This design was run with modified .lib files in place of the original ASAP7 PDK's. Gate delays, capacitances and power were changed (see the excerpt below), so these are not the results of the original ASAP7. The PDK's .lef, .gds and wire RC files are unchanged.

`src/rtl/operand_loader_pkg.sv`:
```
// Shared constants for the operand loader: sequencer state encodings and
// default operand width / pair-FIFO depth.
package operand_loader_pkg;

    localparam int DW_DEFAULT    = 8;
    localparam int DEPTH_DEFAULT = 2;

    localparam logic [0:0] LOAD_A = 1'b0;
    localparam logic [0:0] LOAD_B = 1'b1;

    localparam int PAIR_CNT_W = 8;

endpackage

```
`src/rtl/operand_loader_pair_fifo.sv`:
```
// Purpose: DEPTH-entry FIFO holding packed {A, B} operand pairs.
// Latency: a push is visible at the head after one edge; head reads 0 when empty.
// Backpressure: full blocks pushes upstream; head holds until popped; clr empties it.
module pair_fifo #(
    parameter int W     = 16,
    parameter int DEPTH = 2
) (
    input  logic         clk,
    input  logic         rst_n,
    input  logic         clr,
    input  logic         push,
    input  logic [W-1:0] push_data,
    input  logic         pop,
    output logic [W-1:0] pop_data,
    output logic         full,
    output logic         empty
);

    localparam int AW = (DEPTH > 1) ? $clog2(DEPTH) : 1;
    localparam logic [AW-1:0] PTR_ONE  = AW'(1);
    localparam logic [AW:0]   CNT_ONE  = (AW+1)'(1);
    localparam logic [AW:0]   CNT_FULL = (AW+1)'(DEPTH);

    logic [W-1:0]  mem [DEPTH];
    logic [AW-1:0] wr_ptr;
    logic [AW-1:0] rd_ptr;
    logic [AW:0]   count;

    logic do_push;
    logic do_pop;

    assign full     = (count == CNT_FULL);
    assign empty    = (count == '0);
    assign do_push  = push && !full;
    assign do_pop   = pop && !empty;
    assign pop_data = empty ? '0 : mem[rd_ptr];

    // Power-of-two depth lets the pointers wrap naturally.
    always_ff @(posedge clk) begin
        if (!rst_n || clr) begin
            wr_ptr <= '0;
            rd_ptr <= '0;
            count  <= '0;
        end else begin
            if (do_push) begin
                wr_ptr <= wr_ptr + PTR_ONE;
            end
            if (do_pop) begin
                rd_ptr <= rd_ptr + PTR_ONE;
            end
            case ({do_push, do_pop})
                2'b10:   count <= count + CNT_ONE;
                2'b01:   count <= count - CNT_ONE;
                default: count <= count;
            endcase
        end
    end

    always_ff @(posedge clk) begin
        if (do_push) begin
            mem[wr_ptr] <= push_data;
        end
    end

endmodule

```
`src/rtl/operand_loader.sv`:
```
// Purpose: assembles serial operand bytes into (A, B) pairs queued for a downstream consumer.
// Latency: one edge from B-byte transfer to out_valid when the queue was empty.
// Backpressure: in_ready drops in LOAD_B while the pair FIFO is full; optional pair_cnt via OPERAND_LOADER_PAIR_CNT_EN.
module operand_loader
    import operand_loader_pkg::*;
#(
    parameter int DW    = DW_DEFAULT,
    parameter int DEPTH = DEPTH_DEFAULT
) (
    input  logic                  clk,
    input  logic                  rst_n,
    input  logic                  clr,
    input  logic [DW-1:0]         in_data,
    input  logic                  in_valid,
    output logic                  in_ready,
    output logic [DW-1:0]         out_a,
    output logic [DW-1:0]         out_b,
    output logic                  out_valid,
    input  logic                  out_ready,
    output logic [PAIR_CNT_W-1:0] pair_cnt
);

    logic [0:0]      state;
    logic [DW-1:0]   a_reg;
    logic [2*DW-1:0] head;
    logic            fifo_full;
    logic            fifo_empty;
    logic            in_xfer;
    logic            push;
    logic            pop;

    // in_ready depends only on state and FIFO fullness, never on out_ready.
    assign in_ready  = (state == LOAD_A) ? 1'b1 : !fifo_full;
    assign in_xfer   = in_valid && in_ready && !clr;
    assign push      = in_xfer && (state == LOAD_B);
    assign out_valid = !fifo_empty;
    assign pop       = out_valid && out_ready && !clr;
    assign out_a     = head[2*DW-1:DW];
    assign out_b     = head[DW-1:0];

    always_ff @(posedge clk) begin
        if (!rst_n) begin
            state <= LOAD_A;
            a_reg <= '0;
        end else if (clr) begin
            state <= LOAD_A;
            a_reg <= '0;
        end else if (in_xfer) begin
            if (state == LOAD_A) begin
                a_reg <= in_data;
                state <= LOAD_B;
            end else begin
                state <= LOAD_A;
            end
        end
    end

    pair_fifo #(
        .W     (2 * DW),
        .DEPTH (DEPTH)
    ) u_pair_fifo (
        .clk       (clk),
        .rst_n     (rst_n),
        .clr       (clr),
        .push      (push),
        .push_data ({a_reg, in_data}),
        .pop       (pop),
        .pop_data  (head),
        .full      (fifo_full),
        .empty     (fifo_empty)
    );

`ifdef OPERAND_LOADER_PAIR_CNT_EN
    logic [PAIR_CNT_W-1:0] cnt_q;

    always_ff @(posedge clk) begin
        if (!rst_n) begin
            cnt_q <= '0;
        end else if (pop) begin
            cnt_q <= cnt_q + PAIR_CNT_W'(1);
        end
    end

    assign pair_cnt = cnt_q;
`else
    assign pair_cnt = '0;
`endif

endmodule

```
`config.mk`:
```
export PLATFORM = asap7
export DESIGN_NAME = operand_loader
export DESIGN_NICKNAME = d
export VERILOG_FILES = /design/src/rtl/operand_loader_pkg.sv /design/src/rtl/operand_loader_pair_fifo.sv /design/src/rtl/operand_loader.sv
export SDC_FILE = /design/constraint.sdc
export NUM_CORES = 1
export LEC_CHECK = 0
export ABC_AREA = 1
export BUFFER_PORTS_ARGS = -buffer_cell BUFx2_ASAP7_75t_R
export CAP_MARGIN = 20
export CORE_UTILIZATION = 42
export CORNER = TC
export DETAILED_ROUTE_END_ITERATION = 8
export PLACE_DENSITY = 0.76
export SKIP_LAST_GASP = 1
export SYNTH_ARGS = -nofsm -noshare
export SYNTH_HDL_FRONTEND = slang
export SYNTH_SLANG_ARGS = --single-unit
export TC_NLDM_LIB_FILES = /design/modified/asap7sc7p5t_AO_RVT_TT_nldm_211120.lib /design/modified/asap7sc7p5t_INVBUF_RVT_TT_nldm_220122.lib /design/modified/asap7sc7p5t_OA_RVT_TT_nldm_211120.lib /design/modified/asap7sc7p5t_SIMPLE_RVT_TT_nldm_211120.lib /design/modified/asap7sc7p5t_SEQ_RVT_TT_nldm_220123.lib
export TNS_END_PERCENT = 1
```
`constraint.sdc`:
```
# times in ps, capacitances in fF
create_clock -name clk -period 245 [get_ports clk]
set_input_delay 12.25 -clock clk [delete_from_list [all_inputs] [get_ports clk]]
set_output_delay 12.25 -clock clk [all_outputs]
set_load 1 [all_outputs]
```
`asap7_excerpts/config.mk`:
```
# Excerpt of asap7/config.mk
# The design's config.mk overrides what is set with ?=.
export DONT_USE_CELLS          = *x1p*_ASAP7* *xp*_ASAP7*
export DONT_USE_CELLS          += SDF* ICG*
export IO_PLACER_H             ?= M4
export IO_PLACER_V             ?= M5
export MIN_ROUTING_LAYER       ?= M2
export MIN_CLK_ROUTING_LAYER   ?= M4
export MAX_ROUTING_LAYER       ?= M7
```
`asap7_excerpts/tech.lef`:
```
# Excerpt of asap7/lef/asap7_tech_1x_201209.lef
LAYER M2
  TYPE ROUTING ;
  DIRECTION HORIZONTAL ;
  WIDTH 0.018 ;
  PITCH 0.045 0.036 ;
END M2
LAYER M3
  TYPE ROUTING ;
  DIRECTION VERTICAL ;
  PITCH 0.036 ;
  WIDTH 0.018 ;
END M3
LAYER M4
  TYPE ROUTING ;
  DIRECTION HORIZONTAL ;
  PITCH 0.048 ;
  WIDTH 0.024 ;
END M4
LAYER M5
  TYPE ROUTING ;
  DIRECTION VERTICAL ;
  PITCH 0.048 ;
  WIDTH 0.024 ;
END M5
LAYER M6
  TYPE ROUTING ;
  DIRECTION HORIZONTAL ;
  PITCH 0.064 ;
  WIDTH 0.032 ;
END M6
LAYER M7
  TYPE ROUTING ;
  DIRECTION VERTICAL ;
  PITCH 0.064 ;
  WIDTH 0.032 ;
  TYPE ROUTING ;
  DIRECTION VERTICAL ;
END M7
# Excerpt of asap7/lef/asap7sc7p5t_28_R_1x_220121a.lef
SITE asap7sc7p5t
  CLASS CORE ;
  SIZE 0.054 BY 0.270 ;
END asap7sc7p5t
```
`asap7_excerpts/setRC.tcl`:
```
# Excerpt of asap7/setRC.tcl
# kohm/um and fF/um, for estimates until the routed wires are extracted.
set_layer_rc -layer M2 -resistance 4.62311E-02 -capacitance 1.84542E-01
set_layer_rc -layer M3 -resistance 3.63251E-02 -capacitance 1.53955E-01
set_layer_rc -layer M4 -resistance 2.03083E-02 -capacitance 1.89434E-01
set_layer_rc -layer M5 -resistance 1.93005E-02 -capacitance 1.71593E-01
set_layer_rc -layer M6 -resistance 1.18619E-02 -capacitance 1.76146E-01
set_layer_rc -layer M7 -resistance 1.25311E-02 -capacitance 1.47030E-01
set_wire_rc -signal -resistance 3.23151E-02 -capacitance 1.73323E-01
set_wire_rc -clock -resistance 5.13971E-02 -capacitance 1.44549E-01
```
`asap7_excerpts/modified/cells.lib`:
```
/* modified .lib: these are not the original PDK's values */
/* Excerpt of the modified library that the flow read. It holds, for a selection of cell families,
   the type with the most total area after synthesis. It also covers part of the worst setup path
   after layout. Delay tables are given for some arcs of that path, cut to the rows and columns near
   its slews and loads. Of an arc's conditions, only those that set its delay on the path are kept.
   The other tables are samples, cut to their first index points. Units and nominal conditions, the
   same in each file, are given once. Other cells, attributes and tables are omitted. */
/* /design/modified/asap7sc7p5t_INVBUF_RVT_TT_nldm_220122.lib (modified) */
library (asap7sc7p5t_INVBUF_RVT_TT_nldm_211120) {
  delay_model : table_lookup;
  capacitive_load_unit (1,ff);
  leakage_power_unit : "1pW";
  time_unit : "1ps";
  voltage_unit : "1V";
  input_threshold_pct_fall : 50;
  input_threshold_pct_rise : 50;
  nom_voltage : 0.7;
  output_threshold_pct_fall : 50;
  output_threshold_pct_rise : 50;
  slew_lower_threshold_pct_fall : 10;
  slew_lower_threshold_pct_rise : 10;
  slew_upper_threshold_pct_fall : 90;
  slew_upper_threshold_pct_rise : 90;
  lu_table_template (delay_template_7x7_x1) {
    variable_1 : input_net_transition;
    variable_2 : total_output_net_capacitance;
  }
  cell (BUFx2_ASAP7_75t_R) {
    area : 0.0729;
    leakage_power () {
      value : 135.062;
    }
    pin (Y) {
      direction : output;
      function : "A";
    }
    pin (A) {
      direction : input;
      capacitance : 0.566336;
    }
  }
  cell (BUFx3_ASAP7_75t_R) {
    area : 0.08748;
    pin (Y) {
      direction : output;
      function : "A";
      timing () {
        related_pin : "A";
        timing_sense : positive_unate;
        timing_type : combinational;
        cell_fall (delay_template_7x7_x1) {
          index_1 ("20, 40");
          index_2 ("2.88, 5.76, 11.52");
          values ( \
            "19.1468, 22.0985, 27.2361", \
            "24.1405, 27.1901, 32.4811" \
          );
        }
      }
    }
    pin (A) {
      direction : input;
      capacitance : 0.667365;
    }
  }
  cell (INVx1_ASAP7_75t_R) {
    area : 0.04374;
    leakage_power () {
      value : 34.2764;
    }
    pin (Y) {
      direction : output;
      function : "!A";
      timing () {
        related_pin : "A";
        timing_sense : negative_unate;
        timing_type : combinational;
        cell_rise (delay_template_7x7_x1) {
          index_1 ("5, 10, 20");
          index_2 ("0.72, 1.44, 2.88");
          values ( \
            "8.84115, 12.5968, 19.9366", \
            "11.1352, 14.8684, 22.1605", \
            "14.8393, 19.5438, 27.0907" \
          );
        }
      }
    }
    pin (A) {
      direction : input;
      capacitance : 0.719116;
    }
  }
}
/* /design/modified/asap7sc7p5t_OA_RVT_TT_nldm_211120.lib (modified) */
library (asap7sc7p5t_OA_RVT_TT_nldm_211120) {
  lu_table_template (delay_template_7x7_x1) {
    variable_1 : input_net_transition;
    variable_2 : total_output_net_capacitance;
  }
  power_lut_template (power_template_7x7_x1) {
    variable_1 : input_transition_time;
    variable_2 : total_output_net_capacitance;
  }
  cell (OA21x2_ASAP7_75t_R) {
    area : 0.10206;
    leakage_power () {
      value : 154.705;
    }
    pin (Y) {
      direction : output;
      function : "(A1 * B) + (A2 * B)";
      timing () {
        related_pin : "B";
        timing_sense : positive_unate;
        timing_type : combinational;
        when : "(A1 * !A2)";
        cell_rise (delay_template_7x7_x1) {
          index_1 ("10, 20");
          index_2 ("1.44, 2.88, 5.76");
          values ( \
            "17.6666, 20.4971, 25.4197", \
            "19.4289, 22.2549, 27.1686" \
          );
        }
      }
      internal_power () {
        related_pin : "B";
        when : "(!A1 * A2)";
        rise_power (power_template_7x7_x1) {
          index_1 ("5, 10, 20");
          index_2 ("1.44, 2.88");
          values ( \
            "0.154469, 0.161933", \
            "0.151176, 0.158415", \
            "0.147454, 0.150806" \
          );
        }
      }
    }
    pin (A1) {
      direction : input;
      capacitance : 0.693355;
    }
    pin (A2) {
      direction : input;
      capacitance : 0.731114;
    }
    pin (B) {
      direction : input;
      capacitance : 0.715817;
    }
  }
}
/* /design/modified/asap7sc7p5t_SIMPLE_RVT_TT_nldm_211120.lib (modified) */
library (asap7sc7p5t_SIMPLE_RVT_TT_nldm_211120) {
  lu_table_template (delay_template_7x7_x1) {
    variable_1 : input_net_transition;
    variable_2 : total_output_net_capacitance;
  }
  power_lut_template (power_template_7x7_x1) {
    variable_1 : input_transition_time;
    variable_2 : total_output_net_capacitance;
  }
  cell (AND3x1_ASAP7_75t_R) {
    area : 0.08748;
    leakage_power () {
      value : 120.912;
    }
    pin (Y) {
      direction : output;
      function : "(A * B * C)";
      timing () {
        related_pin : "A";
        timing_sense : positive_unate;
        timing_type : combinational;
        cell_rise (delay_template_7x7_x1) {
          index_1 ("5, 10");
          index_2 ("0.72, 1.44, 2.88");
          values ( \
            "24.0935, 28.2542, 35.3696", \
            "25.5189, 29.7316, 36.7653" \
          );
        }
      }
    }
    pin (A) {
      direction : input;
      capacitance : 0.754886;
    }
    pin (B) {
      direction : input;
      capacitance : 0.707859;
    }
    pin (C) {
      direction : input;
      capacitance : 0.706931;
    }
  }
  cell (NAND2x1_ASAP7_75t_R) {
    area : 0.08748;
    leakage_power () {
      value : 129.554;
    }
    pin (Y) {
      direction : output;
      function : "(!A) + (!B)";
      internal_power () {
        related_pin : "B";
        rise_power (power_template_7x7_x1) {
          index_1 ("5, 10, 20");
          index_2 ("0.72, 1.44, 2.88");
          values ( \
            "0.151238, 0.157254, 0.162127", \
            "0.145288, 0.150002, 0.155454", \
            "0.139402, 0.142989, 0.148422" \
          );
        }
      }
    }
    pin (A) {
      direction : input;
      capacitance : 0.92087;
    }
    pin (B) {
      direction : input;
      capacitance : 0.921008;
    }
  }
  cell (NAND2x2_ASAP7_75t_R) {
    area : 0.1458;
    pin (Y) {
      direction : output;
      function : "(!A) + (!B)";
      timing () {
        related_pin : "A";
        timing_sense : negative_unate;
        timing_type : combinational;
        cell_rise (delay_template_7x7_x1) {
          index_1 ("10, 20");
          index_2 ("1.44, 2.88, 5.76");
          values ( \
            "8.04101, 10.0475, 13.9963", \
            "10.4829, 12.5223, 16.4391" \
          );
        }
      }
    }
    pin (A) {
      direction : input;
      capacitance : 1.78751;
    }
    pin (B) {
      direction : input;
      capacitance : 1.89675;
    }
  }
  cell (NOR2x1_ASAP7_75t_R) {
    area : 0.08748;
    leakage_power () {
      value : 108.323;
    }
    pin (Y) {
      direction : output;
      function : "(!A * !B)";
    }
    pin (A) {
      direction : input;
      capacitance : 1.08147;
    }
    pin (B) {
      direction : input;
      capacitance : 1.09855;
    }
  }
  cell (NOR2x2_ASAP7_75t_R) {
    area : 0.1458;
    pin (Y) {
      direction : output;
      function : "(!A * !B)";
      timing () {
        related_pin : "B";
        timing_sense : negative_unate;
        timing_type : combinational;
        cell_rise (delay_template_7x7_x1) {
          index_1 ("10, 20, 40");
          index_2 ("2.88, 5.76");
          values ( \
            "13.5171, 19.5821", \
            "16.8105, 22.8771", \
            "21.5205, 29.3465" \
          );
        }
      }
    }
    pin (A) {
      direction : input;
      capacitance : 2.08525;
    }
    pin (B) {
      direction : input;
      capacitance : 2.2149;
    }
  }
  cell (OR3x1_ASAP7_75t_R) {
    area : 0.08748;
    leakage_power () {
      value : 82.9807;
    }
    pin (Y) {
      direction : output;
      function : "(A) + (B) + (C)";
      timing () {
        related_pin : "A";
        timing_sense : positive_unate;
        timing_type : combinational;
        cell_rise (delay_template_7x7_x1) {
          index_1 ("5, 10");
          index_2 ("0.72, 1.44, 2.88");
          values ( \
            "8.7811, 10.8009, 14.6393", \
            "9.88706, 11.903, 15.7475" \
          );
        }
      }
    }
    pin (A) {
      direction : input;
      capacitance : 0.733471;
    }
    pin (B) {
      direction : input;
      capacitance : 0.685797;
    }
    pin (C) {
      direction : input;
      capacitance : 0.686152;
    }
  }
  cell (TIELOx1_ASAP7_75t_R) {
    area : 0.04374;
    leakage_power () {
      value : 1.24169;
    }
    pin (L) {
      direction : output;
      function : "0";
    }
  }
  cell (XOR2x2_ASAP7_75t_R) {
    area : 0.16038;
    leakage_power () {
      value : 275.189;
    }
    pin (Y) {
      direction : output;
      function : "(A * !B) + (!A * B)";
      timing () {
        related_pin : "A";
        timing_sense : positive_unate;
        timing_type : combinational;
        when : "!B";
        cell_rise (delay_template_7x7_x1) {
          index_1 ("5, 10, 20");
          index_2 ("1.44, 2.88");
          values ( \
            "20.6056, 24.1002", \
            "21.6847, 25.1769", \
            "23.6855, 27.1614" \
          );
        }
      }
    }
    pin (A) {
      direction : input;
      capacitance : 0.920837;
    }
    pin (B) {
      direction : input;
      capacitance : 0.972031;
    }
  }
}
/* /design/modified/asap7sc7p5t_SEQ_RVT_TT_nldm_220123.lib (modified) */
library (asap7sc7p5t_SEQ_RVT_TT_nldm_220123) {
  lu_table_template (delay_template_7x7) {
    variable_1 : input_net_transition;
    variable_2 : total_output_net_capacitance;
  }
  power_lut_template (passive_power_template_7x1) {
    variable_1 : input_transition_time;
  }
  cell (DFFHQNx1_ASAP7_75t_R) {
    area : 0.2916;
    leakage_power () {
      value : 218.25;
    }
    pin (QN) {
      direction : output;
      function : "IQN";
    }
    pin (CLK) {
      direction : input;
      capacitance : 0.465241;
      internal_power () {
        when : "(!D * !QN)";
        fall_power (passive_power_template_7x1) {
          index_1 ("5, 10, 20");
          values ( \
            "0.418901, 0.416396, 0.412089" \
          );
        }
      }
    }
    pin (D) {
      direction : input;
      capacitance : 0.547646;
    }
    ff (IQN,IQNN) {
      clocked_on : "CLK";
      next_state : "!D";
    }
  }
  cell (DFFHQNx2_ASAP7_75t_R) {
    area : 0.30618;
    pin (QN) {
      direction : output;
      function : "IQN";
      timing () {
        related_pin : "CLK";
        timing_sense : non_unate;
        timing_type : rising_edge;
        cell_fall (delay_template_7x7) {
          index_1 ("20, 40, 80");
          index_2 ("2.88, 5.76");
          values ( \
            "80.9816, 92.1595", \
            "87.7156, 98.898", \
            "97.0161, 108.199" \
          );
        }
      }
    }
    pin (CLK) {
      direction : input;
      capacitance : 0.465362;
    }
    pin (D) {
      direction : input;
      capacitance : 0.547848;
    }
    ff (IQN,IQNN) {
      clocked_on : "CLK";
      next_state : "!D";
    }
  }
}
```
Results with the modified .lib:
Word-level counts from Yosys, hierarchy flattened
Memory sizes are Yosys's and may differ from the RTL's. A register that Yosys moved wholly into a read port is not among the register bits.
Index checks and enable logic that the tools add are counted.
{"block": "classes", "reduce_logical": 16, "n_mux": 8, "eq_ne": 3, "bitwise": 2, "n_addsub": 4}
{"op": "2-to-1 mux 16 bit", "count": 1}
{"op": "logical AND 1 bit", "count": 7}
{"op": "2-to-1 mux 1 bit", "count": 6}
{"op": "equality test 2 bit (second input constant)", "count": 2}
{"op": "logical NOT 1 bit", "count": 4}
{"op": "one-hot mux 2 bit (2 select lines)", "count": 1}
{"op": "adder 1 bit (second input constant)", "count": 2}
{"op": "adder 2 x 1 -> 2 bit (second input constant)", "count": 1}
{"op": "equality test 2 x 1 -> 1 bit (second input constant)", "count": 1}
{"op": "logical NOT 2 bit", "count": 1}
{"op": "NOT 1 bit", "count": 2}
{"op": "AND reduction 2 bit", "count": 1}
{"op": "nonzero test 2 bit", "count": 1}
{"op": "OR reduction 2 bit", "count": 1}
{"op": "subtractor 2 x 1 -> 2 bit (second input constant)", "count": 1}
{"op": "logical OR 1 bit", "count": 1}
{"block": "totals", "input_bits": 13, "wordCells": 39, "memories": 1, "output_inout_bits": 26, "ram_bits": 32, "reg_bits": 13}
{"memory": "u_pair_fifo.mem", "depth": 2, "width": 16, "rd": 1, "rd_ports_with_merged_regs": 1, "write_ports": 1, "line": "operand_loader_pair_fifo.sv:24", "text": "logic [W-1:0] mem [DEPTH];"}

Depth between registers and ports, before layout
{"block": "depth", "depth_word": 9, "ltp_mapped": 8, "ltp_nobuf": 8}

Cells and area by module
From an unflattened synthesis, not the netlist that was laid out.
{"block": "unflattened", "cells_unflattened": 319, "area_unflattened_um2": 36.887}
{"module": "pair_fifo", "cells_per_inst": 247, "instances": 1, "area_each_um2": 28.241, "seq_area_each_um2": 10.789}
{"module": "operand_loader", "cells_per_inst": 72, "instances": 1, "area_each_um2": 8.646, "seq_area_each_um2": 2.624}

Worst setup path before layout
Ideal clock, no wire load.
{"block": "synth_timing", "path_kind": "register to register", "startpoint": "register u_pair_fifo.count[0]", "endpoint": "register u_pair_fifo.count[1]", "t_required_ps": 221.0, "setup_ps": 24.0, "synth_period_minus_slack_ps": 224.8, "slack_ps": 20.2, "path_stages_with_launch": 7, "n_path_buf": 0, "arrival_ps": 200.7, "path_cell_list": "DFFHQNx1 > INVx1 > OA21x2 > NAND3x1 > NAND3x1 > INVx1 > NOR2x1"}
{"block": "synth_between", "elab_chain_len": 9, "word_cells_on_any_way": 18, "cone_classes": "add/sub: 2; eq/ne: 3; mux: 2; reduce/logical: 11"}
{"item": "start, declared", "line": "operand_loader_pair_fifo.sv:27", "text": "logic [AW:0] count;"}
{"item": "start signal, assigned", "line": "operand_loader_pair_fifo.sv:52", "text": "2'b10: count <= count + CNT_ONE;"}
{"item": "start signal, assigned", "line": "operand_loader_pair_fifo.sv:53", "text": "2'b01: count <= count - CNT_ONE;"}
{"item": "start signal, assigned", "line": "operand_loader_pair_fifo.sv:54", "text": "default: count <= count;"}
{"item": "equality test 2 bit", "line": "operand_loader_pair_fifo.sv:32", "text": "assign full = (count == CNT_FULL);"}
{"item": "logical NOT 1 bit", "line": "operand_loader_pair_fifo.sv:34, operand_loader.sv:33"}
{"item": "2-to-1 mux 1 bit", "line": "operand_loader.sv:33", "text": "assign in_ready = (state == LOAD_A) ? 1'b1 : !fifo_full;"}
{"item": "logical AND 1 bit (2 in series)", "line": "operand_loader.sv:34", "text": "assign in_xfer = in_valid && in_ready && !clr;"}
{"item": "logical AND 1 bit", "line": "operand_loader.sv:35", "text": "assign push = in_xfer && (state == LOAD_B);"}
{"item": "logical AND 1 bit", "line": "operand_loader_pair_fifo.sv:34", "text": "assign do_push = push && !full;"}
{"item": "equality test 2 x 1 -> 1 bit / equality test 2 bit (equally long branches)", "line": "operand_loader_pair_fifo.sv:51", "text": "case ({do_push, do_pop})"}
{"item": "one-hot mux 2 bit (2 select lines) / nonzero test 2 bit (equally long branches)"}
Several ways; a longest one is shown, not always the timed one.
A chain may end at the register's enable or synchronous reset.

Final worst setup path
{"block": "layout_timing", "startpoint": "register u_pair_fifo.count[0]", "endpoint": "memory u_pair_fifo.mem[0][15]"}
{"block": "layout_between", "elab_chain_len": 9}
{"item": "equality test 2 bit *", "line": "operand_loader_pair_fifo.sv:32"}
{"item": "logical NOT 1 bit *", "line": "operand_loader_pair_fifo.sv:34, operand_loader.sv:33"}
{"item": "2-to-1 mux 1 bit", "line": "operand_loader.sv:33"}
{"item": "logical AND 1 bit (2 in series)", "line": "operand_loader.sv:34"}
{"item": "logical AND 1 bit", "line": "operand_loader.sv:35"}
{"item": "logical AND 1 bit *", "line": "operand_loader_pair_fifo.sv:34"}
{"item": "2-to-1 mux 1 bit *", "line": "operand_loader_pair_fifo.sv:60", "text": "if (do_push) begin"}
{"item": "2-to-1 mux 1 bit (implied by the code) *", "line": "operand_loader_pair_fifo.sv:61", "text": "mem[wr_ptr] <= push_data;"}
{"item": "end, declared", "line": "operand_loader_pair_fifo.sv:24"}
Mark *: on every way between the ends. The rest lies on a longest branch, timed or not.

Cells and area after synthesis, for the excerpt's cell types
{"lib_cell": "DFFHQNx1", "count": 46, "total_area_um2": 13.414}
{"lib_cell": "NAND2x1", "count": 63, "total_area_um2": 5.511}
{"lib_cell": "OA21x2", "count": 33, "total_area_um2": 3.368}
{"lib_cell": "INVx1", "count": 32, "total_area_um2": 1.400}
{"lib_cell": "BUFx2", "count": 12, "total_area_um2": 0.875}
{"lib_cell": "NAND2x2", "count": 4, "total_area_um2": 0.583}
{"lib_cell": "BUFx3", "count": 5, "total_area_um2": 0.437}
{"lib_cell": "XOR2x2", "count": 2, "total_area_um2": 0.321}
{"lib_cell": "NOR2x1", "count": 3, "total_area_um2": 0.262}
{"lib_cell": "OR3x1", "count": 3, "total_area_um2": 0.262}
{"lib_cell": "NOR2x2", "count": 1, "total_area_um2": 0.146}
{"lib_cell": "AND3x1", "count": 1, "total_area_um2": 0.087}
{"lib_cell": "TIELOx1", "count": 1, "total_area_um2": 0.044}
{"lib_cell": "other types (8)", "count": 43, "total_area_um2": 5.322}
{"lib_cell": "total", "count": 249, "total_area_um2": 32.032}

Worst setup path after layout, arc by arc
Extracted parasitics: loads include the wires, and delays are computed at the effective capacitance, not at the whole load.
{"block": "layout_path_start", "path_kind": "register to register", "launch_clock_arrival_ps": 43.3}
{"lib_cell": "DFFHQNx2", "arc": "CLK->QN", "edge_in_out": "rise->fall", "wire_delay_in_ps": 0.0, "in_slew_ps": 33.4, "output_load_fF": 2.98, "arc_delay_ps": 85.8, "out_arrival_ps": 129.1}
{"lib_cell": "BUFx3", "arc": "A->Y", "edge_in_out": "fall->fall", "wire_delay_in_ps": 0.1, "in_slew_ps": 36.5, "output_load_fF": 4.91, "arc_delay_ps": 25.2, "out_arrival_ps": 154.5}
{"lib_cell": "NAND2x2", "arc": "A->Y", "edge_in_out": "fall->rise", "wire_delay_in_ps": 0.4, "in_slew_ps": 13.6, "output_load_fF": 3.38, "arc_delay_ps": 11.5, "out_arrival_ps": 166.4}
{"lib_cell": "NAND2x2", "arc": "B->Y", "edge_in_out": "rise->fall", "wire_delay_in_ps": 0.4, "in_slew_ps": 15.0, "output_load_fF": 3.12, "arc_delay_ps": 8.1, "out_arrival_ps": 174.9}
{"lib_cell": "NOR2x2", "arc": "B->Y", "edge_in_out": "fall->rise", "wire_delay_in_ps": 0.2, "in_slew_ps": 12.1, "output_load_fF": 4.38, "arc_delay_ps": 17.2, "out_arrival_ps": 192.2}
{"lib_cell": "NAND2x2", "arc": "B->Y", "edge_in_out": "rise->fall", "wire_delay_in_ps": 0.5, "in_slew_ps": 25.8, "output_load_fF": 1.31, "arc_delay_ps": 7.2, "out_arrival_ps": 200.0}
{"lib_cell": "BUFx6f", "arc": "A->Y", "edge_in_out": "fall->fall", "wire_delay_in_ps": 0.1, "in_slew_ps": 8.8, "output_load_fF": 30.76, "arc_delay_ps": 20.4, "out_arrival_ps": 220.5}
{"lib_cell": "NAND2x1", "arc": "B->Y", "edge_in_out": "fall->rise", "wire_delay_in_ps": 15.3, "in_slew_ps": 57.5, "output_load_fF": 0.82, "arc_delay_ps": 14.3, "out_arrival_ps": 250.1}
{"lib_cell": "OA21x2", "arc": "B->Y", "edge_in_out": "rise->rise", "wire_delay_in_ps": 0.1, "in_slew_ps": 15.1, "output_load_fF": 0.58, "arc_delay_ps": 16.9, "out_arrival_ps": 267.1}
{"block": "layout_path_end", "arrival_ps": 267.1, "t_required_ps": 278.0, "slack_ps": 10.9}

Results with the modified .lib:
==> run metrics <==
final slew viol count 0; DP Worst Slack 12.7 ps; area of the multi-input gates approximately 15 um2; vias in the first global route just under 2000; Root Driver BUFx2; Post-Syn Area 32.0 um2; die width 10.7 um; CP cell instances BUFx3 > NAND2x2 > NAND2x2 > NOR2x2 > NAND2x2 > BUFx6f > NAND2x1 > OA21x2; total global-route track usage ~5.5%; clk_skew 3.97 ps; Fillers 415; CTS clk-pin slew, worst paths 33 ps; post-synthesis average cell area 0.129 um2; register area share after synthesis 41.9%; post-route antenna net violation count 0; Period minus WS final ~230 ps; drt wl/cell approximately 1.3 um; initial DRC count 38; Worst Hold Class in2reg; first-pass GRT wire length 831 um; compound-gate portion of the synthesized area 19.3%; Yosys reg bits 46; Worst EP arrival 267 ps; Non-Filler Instances 370; fin area around 38 um2; via-per-instance ratio approximately 5.6; type of origin of the critical path register; I/O Buffers 30; Skew-Pair Late Insertion Delay 43 ps; CP max stage cell DFFHQNx2; xor-xnor portion of the synthesized cell area between 1 and 1.5%; max incr delay on CP 86 ps; global route overflow 0; max reg flops 32; Synth-to-Final Area Change 18.6%; CTS tree done; Crit Path Class reg2reg; DP HPWL 341 um; worst vdd ir 0.00386 V; Sequential Area 13.4 um2; Std-Cell Rows 32; I/O pin total 39; Cells after Synth around 250; utilization after layout 50.6%; Simple-Gate Fraction of Synth Area 26.6%; final net count 318; count of yosys warnings during synthesis 1; area of the die 115 um2; DR vias 2076; starting density of the core 42.6%; PwrDens 11200 nW/um2; status completed; Fin. Hold Viols 0; # DRC 0; Max Freq 4270 MHz; # clock sinks 46; TNS Setup 0 ps; crit end category register; final setup fails 0; cts bufs inserted 5; Placed Instance Area approximately 35 um2; Detailed Route WL ~490 um; RSZ-0062 raised after global routing false; Cell Count Post-Placement 336; distinct cell type count after synthesis 21; adder-cell share of the synthesized area 0%; relative slew slack 70.8%; H-tree Lvls 2; max_cap viols 0; pin count of the biggest net entering global routing 33; diode count 0; Slew @ Worst Pin between 90 and 100 ps; largest family of logic cells by synthesized area simple AND/OR/NAND/NOR gates; Worst Slack Setup Final 10.9 ps; Tcrit/Tclk final 95.6%; critical path fanouts, max 32; Routability Congestion about 0.51; Static Leak 34.3 nW; ratio of cells with drive above 1 in the final layout 46.7%; most frequent CP cell NAND2x2; Hold WS 1.96 ps; Die Ht 10.7 um; Max Root-Sink Buffers 2; total iterations of the first detailed-routing run 3; Core ar. 75.1 um2; total power 0.424 mW; Worst EP required 278 ps
-- power by group --
| group | leakage (nW) | internal (mW) | switching (mW) | total [mW] |
|---|---|---|---|---|
| logic | 23.5 | 0.0503 | 0.0370 | 0.0873 |
| registers | 9.81 | 0.189 | 0.0197 | 0.209 |
| clock network | 0.947 | 0.0523 | 0.0753 | 0.128 |
-- synthesized netlist by cell type --
cell type / number / area (um2)
AND3x1: 1 / 0.0875
BUFx2: 12 / 0.875
BUFx3: 5 / 0.437
BUFx4f: 2 / 0.233
BUFx6f: 2 / 0.292
DFFHQNx1: 46 / 13.4
INVx1: 32 / 1.40
INVx2: 3 / 0.175
INVx3: 2 / 0.146
NAND2x1: 63 / 5.51
NAND2x2: 4 / 0.583
NAND3x1: 8 / 1.28
NAND3x2: 1 / 0.292
NOR2x1: 3 / 0.262
NOR2x2: 1 / 0.146
OA211x2: 24 / 2.80
OA21x2: 33 / 3.37
OR3x1: 3 / 0.262
OR3x2: 1 / 0.102
TIELOx1: 1 / 0.0437
XOR2x2: 2 / 0.321
-- worst max-delay path, delay by kind of cell, from the launching register on --
kind                   cells  cell delay (ps)
and+or+nand+nor            5               58
AOI/OAI and AO/OA          1               17
DFF                        1               86
buffers and inverters      2               46
-- per-layer routing --
layer	vias to the layer above	routed length, um	global-route usage (%)	part of all wire [%]
M7	-	0	0	0
M6	0	0	0	0
M5	0	14	1.27	2.9
M4	19	43	2.58	8.8
M3	80	229	11.0	47
M2	1092	201	12.1	41
M1	885	-	-	-
-- path summary, 6_finish.rpt --
check	from	cells past startpoint	slack, ps	to
worst min register to register	u_pair_fifo.mem[1][3]$_DFFE_PP_	2	64	u_pair_fifo.mem[1][3]$_DFFE_PP_
worst max register to register	u_pair_fifo.count[0]$_SDFFE_PP0P_	8	11	u_pair_fifo.mem[0][15]$_DFFE_PP_
worst max-delay path	u_pair_fifo.count[0]$_SDFFE_PP0P_	8	11	u_pair_fifo.mem[0][15]$_DFFE_PP_
worst min-delay path	in_valid	5	2	state$_SDFFE_PP0P_
-- kinds of logic (layout without fill, tap and decap cells) --
logic type | after synthesis | in the layout
AND/OR/NAND/NOR | 85 | 85
XOR/XNOR | 2 | 2
other | 1 | 8
buffers and inverters | 58 | 108
AO/OA/AOI/OAI | 57 | 57
flip-flops | 46 | 46
-- area by class of cell --
class                           count  area share (%)
Tie cell                            8           0.921
Inverter                           37            4.53
Clock inverter                      2           0.384
Multi-Input combinational cell    144            39.5
Tap cell                           64            4.91
Clock buffer                        6            1.80
Timing Repair Buffer               63            12.6
Sequential cell                    46            35.4
-- timing repair --
action,CTS,global route
setup buffers,2,0
gates cloned,0,0
pin swaps,0,0
hold buffers,21,4
endpoints found under the setup margin,16,2
gates resized for setup,1,0
endpoints found under the hold margin,26,8
-- layout by cell type (no fill, tap or decap), types with 2 or more instances in the layout --
cell	count
NAND2x1	63
BUFx2	60
DFFHQNx1	45
OA21x2	33
INVx1	32
OA211x2	24
NAND3x1	8
TIELOx1	8
BUFx3	7
NAND2x2	4
INVx2	4
OR3x1	3
NOR2x1	3
INVx3	2
XOR2x2	2
Note: power is estimated with default switching activity, not from simulation.
